[src/rtl/result_drain_pkg.sv]
// Shared types and default sizing for the result_drain block.
package result_drain_pkg;

    typedef enum logic {
        IDLE    = 1'b0,
        COLLECT = 1'b1
    } state_t;

    localparam int unsigned N_DEFAULT     = 32;
    localparam int unsigned BURST_DEFAULT = 64;
    localparam int unsigned DEPTH_DEFAULT = 64;

    // Number of free entries, given the occupancy of a DEPTH-entry FIFO.
    function automatic int unsigned free_slots(input int unsigned depth, input int unsigned used);
        return depth - used;
    endfunction

endpackage

[src/rtl/result_fifo.sv]
// Synchronous first-word-fall-through FIFO; head word reads as zero while empty.
module result_fifo #(
    parameter int unsigned W     = 33,
    parameter int unsigned DEPTH = 64
) (
    input  logic                     CLK,
    input  logic                     RST_N,
    input  logic                     push,
    input  logic [W-1:0]             push_data,
    input  logic                     pop,
    output logic [W-1:0]             head_data,
    output logic [$clog2(DEPTH):0]   count
);

    localparam int unsigned AW = $clog2(DEPTH);
    localparam int unsigned CW = AW + 1;

    logic [W-1:0]  mem [DEPTH];
    logic [AW-1:0] wr_ptr;
    logic [AW-1:0] rd_ptr;
    logic          do_push;
    logic          do_pop;

    // A full FIFO only takes a push when a pop frees the slot in the same cycle.
    always_comb begin
        do_pop  = pop && (count != '0);
        do_push = push && ((count != CW'(DEPTH)) || do_pop);
    end

    always_ff @(posedge CLK) begin
        if (!RST_N) begin
            wr_ptr <= '0;
            rd_ptr <= '0;
            count  <= '0;
        end else begin
            if (do_push) begin
                wr_ptr <= AW'(wr_ptr + 1'b1);
            end
            if (do_pop) begin
                rd_ptr <= AW'(rd_ptr + 1'b1);
            end
            case ({do_push, do_pop})
                2'b10:   count <= CW'(count + 1'b1);
                2'b01:   count <= CW'(count - 1'b1);
                default: count <= count;
            endcase
        end
    end

    always_ff @(posedge CLK) begin
        if (do_push) begin
            mem[wr_ptr] <= push_data;
        end
    end

    assign head_data = (count != '0) ? mem[rd_ptr] : '0;

endmodule

[src/rtl/result_drain.sv]
// Drains 64-word MAC result blocks into a FIFO and re-streams them over valid/ready.
// Optional burst summation is enabled by defining RESULT_DRAIN_SUM_EN.
module result_drain
    import result_drain_pkg::*;
#(
    parameter int unsigned N     = N_DEFAULT,
    parameter int unsigned BURST = BURST_DEFAULT,
    parameter int unsigned DEPTH = DEPTH_DEFAULT
) (
    input  logic                              CLK,
    input  logic                              RST_N,
    input  logic                              RDY_blockRead,
    output logic                              EN_blockRead,
    input  logic                              VALID_memVal,
    input  logic [N-1:0]                      memVal_data,
    output logic                              out_valid,
    input  logic                              out_ready,
    output logic [N-1:0]                      out_data,
    output logic                              out_last,
    output logic                              busy,
`ifdef RESULT_DRAIN_SUM_EN
    output logic                              sum_valid,
    output logic [N+$clog2(BURST)-1:0]        sum_data,
`endif
    output logic                              err
);

    localparam int unsigned AW = $clog2(DEPTH);
    localparam int unsigned CW = AW + 1;
    localparam int unsigned BW = $clog2(BURST);

    state_t        state;
    state_t        state_nx;
    logic [BW-1:0] beat;
    logic [BW-1:0] beat_nx;
    logic [CW-1:0] count;
    logic [N:0]    head;
    logic          push;
    logic          pop;
    logic          last_beat;
    logic          drop;
    logic          space_ok;
    logic          full;

    result_fifo #(
        .W     (N + 1),
        .DEPTH (DEPTH)
    ) u_fifo (
        .CLK       (CLK),
        .RST_N     (RST_N),
        .push      (push),
        .push_data ({last_beat, memVal_data}),
        .pop       (pop),
        .head_data (head),
        .count     (count)
    );

    assign out_valid = (count != '0);
    assign out_last  = head[N];
    assign out_data  = head[N-1:0];
    assign pop       = out_valid && out_ready;
    assign full      = (count == CW'(DEPTH));
    assign space_ok  = (CW'(free_slots(DEPTH, 32'(count))) >= CW'(BURST));

    // Next state, block-read request, push and drop decisions.
    always_comb begin
        state_nx     = state;
        beat_nx      = beat;
        EN_blockRead = 1'b0;
        push         = 1'b0;
        last_beat    = 1'b0;
        drop         = 1'b0;
        case (state)
            IDLE: begin
                EN_blockRead = RDY_blockRead && space_ok;
                drop         = VALID_memVal;
                if (EN_blockRead) begin
                    state_nx = COLLECT;
                    beat_nx  = '0;
                end
            end
            COLLECT: begin
                if (VALID_memVal) begin
                    push      = 1'b1;
                    last_beat = (beat == BW'(BURST - 1));
                    beat_nx   = BW'(beat + 1'b1);
                    drop      = full && !pop;
                    if (last_beat) begin
                        state_nx = IDLE;
                    end
                end
            end
            default: begin
                state_nx = IDLE;
            end
        endcase
    end

    always_ff @(posedge CLK) begin
        if (!RST_N) begin
            state <= IDLE;
            beat  <= '0;
            busy  <= 1'b0;
            err   <= 1'b0;
        end else begin
            state <= state_nx;
            beat  <= beat_nx;
            busy  <= (state_nx == COLLECT);
            err   <= err || drop;
        end
    end

`ifdef RESULT_DRAIN_SUM_EN
    localparam int unsigned SW = N + BW;

    logic [SW-1:0] acc;
    logic [SW-1:0] acc_nx;

    assign acc_nx = SW'(acc + SW'(memVal_data));

    // Accumulator restarts with each block request; result published after the last beat.
    always_ff @(posedge CLK) begin
        if (!RST_N) begin
            acc       <= '0;
            sum_valid <= 1'b0;
            sum_data  <= '0;
        end else begin
            sum_valid <= push && last_beat;
            if (EN_blockRead) begin
                acc <= '0;
            end else if (push) begin
                acc <= acc_nx;
            end
            if (push && last_beat) begin
                sum_data <= acc_nx;
            end
        end
    end
`endif

endmodule

[config.mk]
export PLATFORM = asap7
export DESIGN_NAME = result_drain
export DESIGN_NICKNAME = d
export VERILOG_FILES = /design/src/rtl/result_drain_pkg.sv /design/src/rtl/result_fifo.sv /design/src/rtl/result_drain.sv
export SDC_FILE = /design/constraint.sdc
export NUM_CORES = 2
export LEC_CHECK = 0
export ABC_AREA = 1
export ABC_CLOCK_PERIOD_IN_PS = 580
export BUFFER_PORTS_ARGS = -buffer_cell BUFx3_ASAP7_75t_R
export CAP_MARGIN = 20
export CORE_ASPECT_RATIO = 0.6
export CORE_MARGIN = 2
export CORE_UTILIZATION = 50
export CORNER = TC
export DETAILED_ROUTE_END_ITERATION = 10
export PLACE_DENSITY = 0.68
export REMOVE_ABC_BUFFERS = 1
export SLEW_MARGIN = 20
export SYNTH_ARGS = -nofsm -noshare
export SYNTH_HDL_FRONTEND = slang
export SYNTH_SLANG_ARGS = --single-unit
[constraint.sdc]
# times in ps, capacitances in fF
create_clock -name CLK -period 580 [get_ports CLK]
set_input_delay 116 -clock CLK [delete_from_list [all_inputs] [get_ports CLK]]
set_output_delay 116 -clock CLK [all_outputs]
set_load 5 [all_outputs]
==> results summary <==
The clock tree from TritonCTS is done. The standby leakage power came out at 1680 nW. The clock-pin slew on the worst setup and hold paths came out at 22 ps. In the final routing, the length of wire on M2 measures approximately 16,000 um. The first-pass GRT wire length is 56,800 um. The die boundary height is 45.9 um.

STA classifies the critical path startpoint as a flip-flop. Following the worst setup path forward leads to its endpoint at out_data[1]. The wire length on M3 is ~18,000 um. The average instance area after synthesis is 0.130 um^2. Counting instances, the worst hold path has a depth of 2. The total half-perimeter wirelength after legalization and detailed placement came out at between 20,000 and 25,000 um.

The effective utilization at floorplan came out at 0.504. The proportion of layout cells with a drive suffix above 1 came out at 0.259. The worst setup margin came out at -52.1 ps. In the post-synthesis netlist, the biggest area contributors are DFFHQNx1_ASAP7_75t_R (43%), AO21x1_ASAP7_75t_R (15%), OA21x2_ASAP7_75t_R (12%). In the finished design, the share of the clock period the worst path needs comes to 1.09. The sum of routed wire length over all layers is a little over 40,000 um. TritonCTS created 103 clock buffers. The worst setup path is captured at an output port. The worst-case vdd ir drop is about 0.005 V. The number of unique standard cell types used by synthesis came out at 36.

Counting every sink on the clock net gives 2,145. The most used flip-flop cell after synthesis is DFFHQNx1_ASAP7_75t_R. The floorplan step defined a core boundary enclosing approximately 2900 um^2. The number of hold violations in the final report came out at 0. The number of DRC violations after detailed-routing iteration 0 came out at around 2,100. Setup violations remaining at the end of the flow were counted as 33.

The depth of the most critical reg-to-reg path came out at 10. The master cell of the clock root buffer is BUFx16f_ASAP7_75t_R. The via count of the routed design came out at 105,000. The required time of the critical path came out at 464 ps. Across every metal layer, demand over resource in global routing totals 0.136. The worst setup slack for register-to-register paths is around 80 ps. Across the whole layout, storage elements account for 626 um^2.

The run finished, with violations left. The area of the multi-input gates is 738 um^2. The time the final worst path needs with I/O delays and setup came out at ~630 ps. The total of buffers placed on input and output ports is 73.

The transition time of the tightest slew-check pin is 265 ps. The critical path arrival is 516 ps. The largest total area in the synthesized netlist belongs to DFFHQNx1_ASAP7_75t_R. The number of H-tree branching levels came out at 3. Total power for the finished layout comes to 0.0117 W. In the synthesized netlist, the number of instances is 11,200. After filler insertion, the fill cell instance count of the layout stands at 13,500. In this run the critical register-to-register path is captured at u_fifo.mem[43][28]. The final-stage net count came out at 10,900. The routability congestion estimate from global placement came out at slightly below 0.6. By count the netlist is led by AO21x1_ASAP7_75t_R (2,560), DFFHQNx1_ASAP7_75t_R (2,145), NAND2x1_ASAP7_75t_R (1,768), OA21x2_ASAP7_75t_R (1,658), BUFx2_ASAP7_75t_R (879). The synthesis-to-finish area growth is 5.05%. The count of pins on the block boundary came out at 74. No sink is reached through more buffers than the 3 on the longest clock path. The number of vias per cell after detailed routing is 9.18. The die outline area came out at 3390 um^2. In this run the remaining antenna-violating nets after routing total 0. The leftover overflow at the end of global routing is 0.

The via count of the first global-routing pass is 87,800. The remaining routing DRC violations is 0. The maximum fanout count along the critical path came out at 9. The wire length on M4 is between 6000 and 7000 um.

The average detailed-routed wire length per instance is roughly 3.6 um. The row count came out at 154. The checks that failed: negative setup slack. The total of max-cap violations came out at 0. The total number of yosys warnings came out at 1.

The cell area after synthesis is 1460 um^2. At the later pin of the worst-skew pair, clock insertion delay measures 116 ps. The antenna cell count is 0. The power density over the cells came out at 7620 nW/um^2.

AO21x1_ASAP7_75t_R is the most common cell in the netlist. The highest layer touched by signal routing is M7. The timing-limited maximum frequency came out at 1580 MHz. For this run, asynchronously set or reset flops after synthesis account for 0. The number of max-slew violations in the final report is 0. In this run the worst hold path is classified as primary input to flip-flop. The worst register-to-register path begins at u_fifo.count[3]. The first detailed-routing pass ran for 6 iterations.

From left edge to right edge, the die measures 73.8 um. The fraction of post-synthesis cell area in the top cell type by area came out at 0.428. The critical path is of the flip-flop to output port type. The sequential share of the synthesized area came out at 0.428. Setup repair after global routing could not meet its margin everywhere. The flip-flop and latch count after synthesis came out at 2,145.

The maximum number of pins on one net before global-route repair came out at 83. Hold timing on the final database bottoms out at a slack of 33.9 ps. Between clock sinks in the finished design, the worst skew comes to 18.2 ps. The worst pin sits at a relative slew slack of 0.172.
worst min path at each step:
stage / startpoint / endpoint / slack [ps]
after floorplan: u_fifo.mem[63][12] / u_fifo.mem[63][12] / 49
after global placement: u_fifo.mem[63][24] / u_fifo.mem[63][24] / 51
after detailed placement: u_fifo.mem[63][24] / u_fifo.mem[63][24] / 51
after CTS: VALID_memVal / state / 11
after global routing: memVal_data[29] / u_fifo.mem[55][29] / 24
final: RST_N / flip-flop / 34
per-stage QoR:
stage                     utilization  setup WS [ps]  TNS (ps)  instance area, um^2  cells
final                           0.530          -52.1     -1400                 1540  11400
after global routing            0.530          -68.6     -1963                 1540  11400
after CTS                       0.524          -57.9     -1704                 1520  11300
after detailed placement        0.498           57.4         0                 1440  11100
after global placement          0.498           59.1         0                 1440  11100
after floorplan                     -          -8686   -363362                 1370  10100
what timing repair did:
action / 4_1_cts / 5_1_grt
endpoints found under the setup margin: 33 / 33
setup buffers: 33 / 58
gates cloned: 27 / 34
pin swaps: 44 / 136
gates resized for setup: 166 / 142
hold buffers: 0 / 0
per-layer routing:
metal	GRT usage	up-vias
M1	-	36900
M2	0.355	58900
M3	0.251	8466
M4	0.0467	485
M5	0.0114	12
M6	0	2
M7	0	-
worst max-delay path, stage by stage, from the launching register on:
cell and delay, ps:
DFFHQNx3_ASAP7_75t_R 68, BUFx6f_ASAP7_75t_R 26, BUFx12f_ASAP7_75t_R 20, INVx13_ASAP7_75t_R 10
BUFx12f_ASAP7_75t_R 22, BUFx12f_ASAP7_75t_R 20, BUFx12f_ASAP7_75t_R 22, AO21x1_ASAP7_75t_R 23
AO21x1_ASAP7_75t_R 22, AO21x1_ASAP7_75t_R 24, AO21x1_ASAP7_75t_R 27, OAI21x1_ASAP7_75t_R 24
OAI21x1_ASAP7_75t_R 23, NOR2x1_ASAP7_75t_R 21, BUFx3_ASAP7_75t_R 27
layout make-up:
| class | count | area share |
|---|---|---|
| repair buffers | 662 | 0.0609 |
| well taps | 464 | 0.00881 |
| multi-input cells | 7826 | 0.481 |
| inverters | 120 | 0.00368 |
| clock inverters | 35 | 0.00264 |
| repair inverters | 2 | 0.000199 |
| flip-flops and latches | 2145 | 0.408 |
| clock buffers | 153 | 0.0355 |
cells in the final DEF (no fill, tap or decap), types with 111 or more instances in the layout:
cell type | netlist | routed
DFFHQNx1_ASAP7_75t_R | 2145 | 2139
NOR2x1_ASAP7_75t_R | 833 | 830
OAI21x1_ASAP7_75t_R | 248 | 248
INVx1_ASAP7_75t_R | 118 | 111
BUFx24_ASAP7_75t_R | 0 | 114
NAND2x1_ASAP7_75t_R | 1768 | 1768
AOI21x1_ASAP7_75t_R | 198 | 198
AO21x1_ASAP7_75t_R | 2560 | 2558
BUFx6f_ASAP7_75t_R | 72 | 189
BUFx3_ASAP7_75t_R | 164 | 299
AND2x2_ASAP7_75t_R | 241 | 240
OA21x2_ASAP7_75t_R | 1658 | 1658
state kept, by name (all words and copies together), names as in the netlist, named ones only:
name,flops
err,1
u_fifo.mem,2112
state,1
u_fifo.rd_ptr,6
beat,6
u_fifo.wr_ptr,6
u_fifo.count,7
power breakdown:
part | internal [W] | switching [W] | leakage, nW
clock | 0.00213 | 0.00159 | 91.9
sequential | 0.00452 | 0.0000709 | 456
combinational | 0.00155 | 0.00184 | 1140
total | 0.00820 | 0.00350 | 1680
cells by family after synthesis:
kind of cell / after synthesis / share of synthesized area
flip-flops: 2145 / 0.428
adder cells (fa/ha/maj): 2 / 0.000279
buffers and inverters: 1269 / 0.0672
AND/OR/NAND/NOR: 2986 / 0.181
XOR/XNOR: 9 / 0.000988
AO/OA/AOI/OAI: 4829 / 0.322
Power figures use the tool's default switching activity.
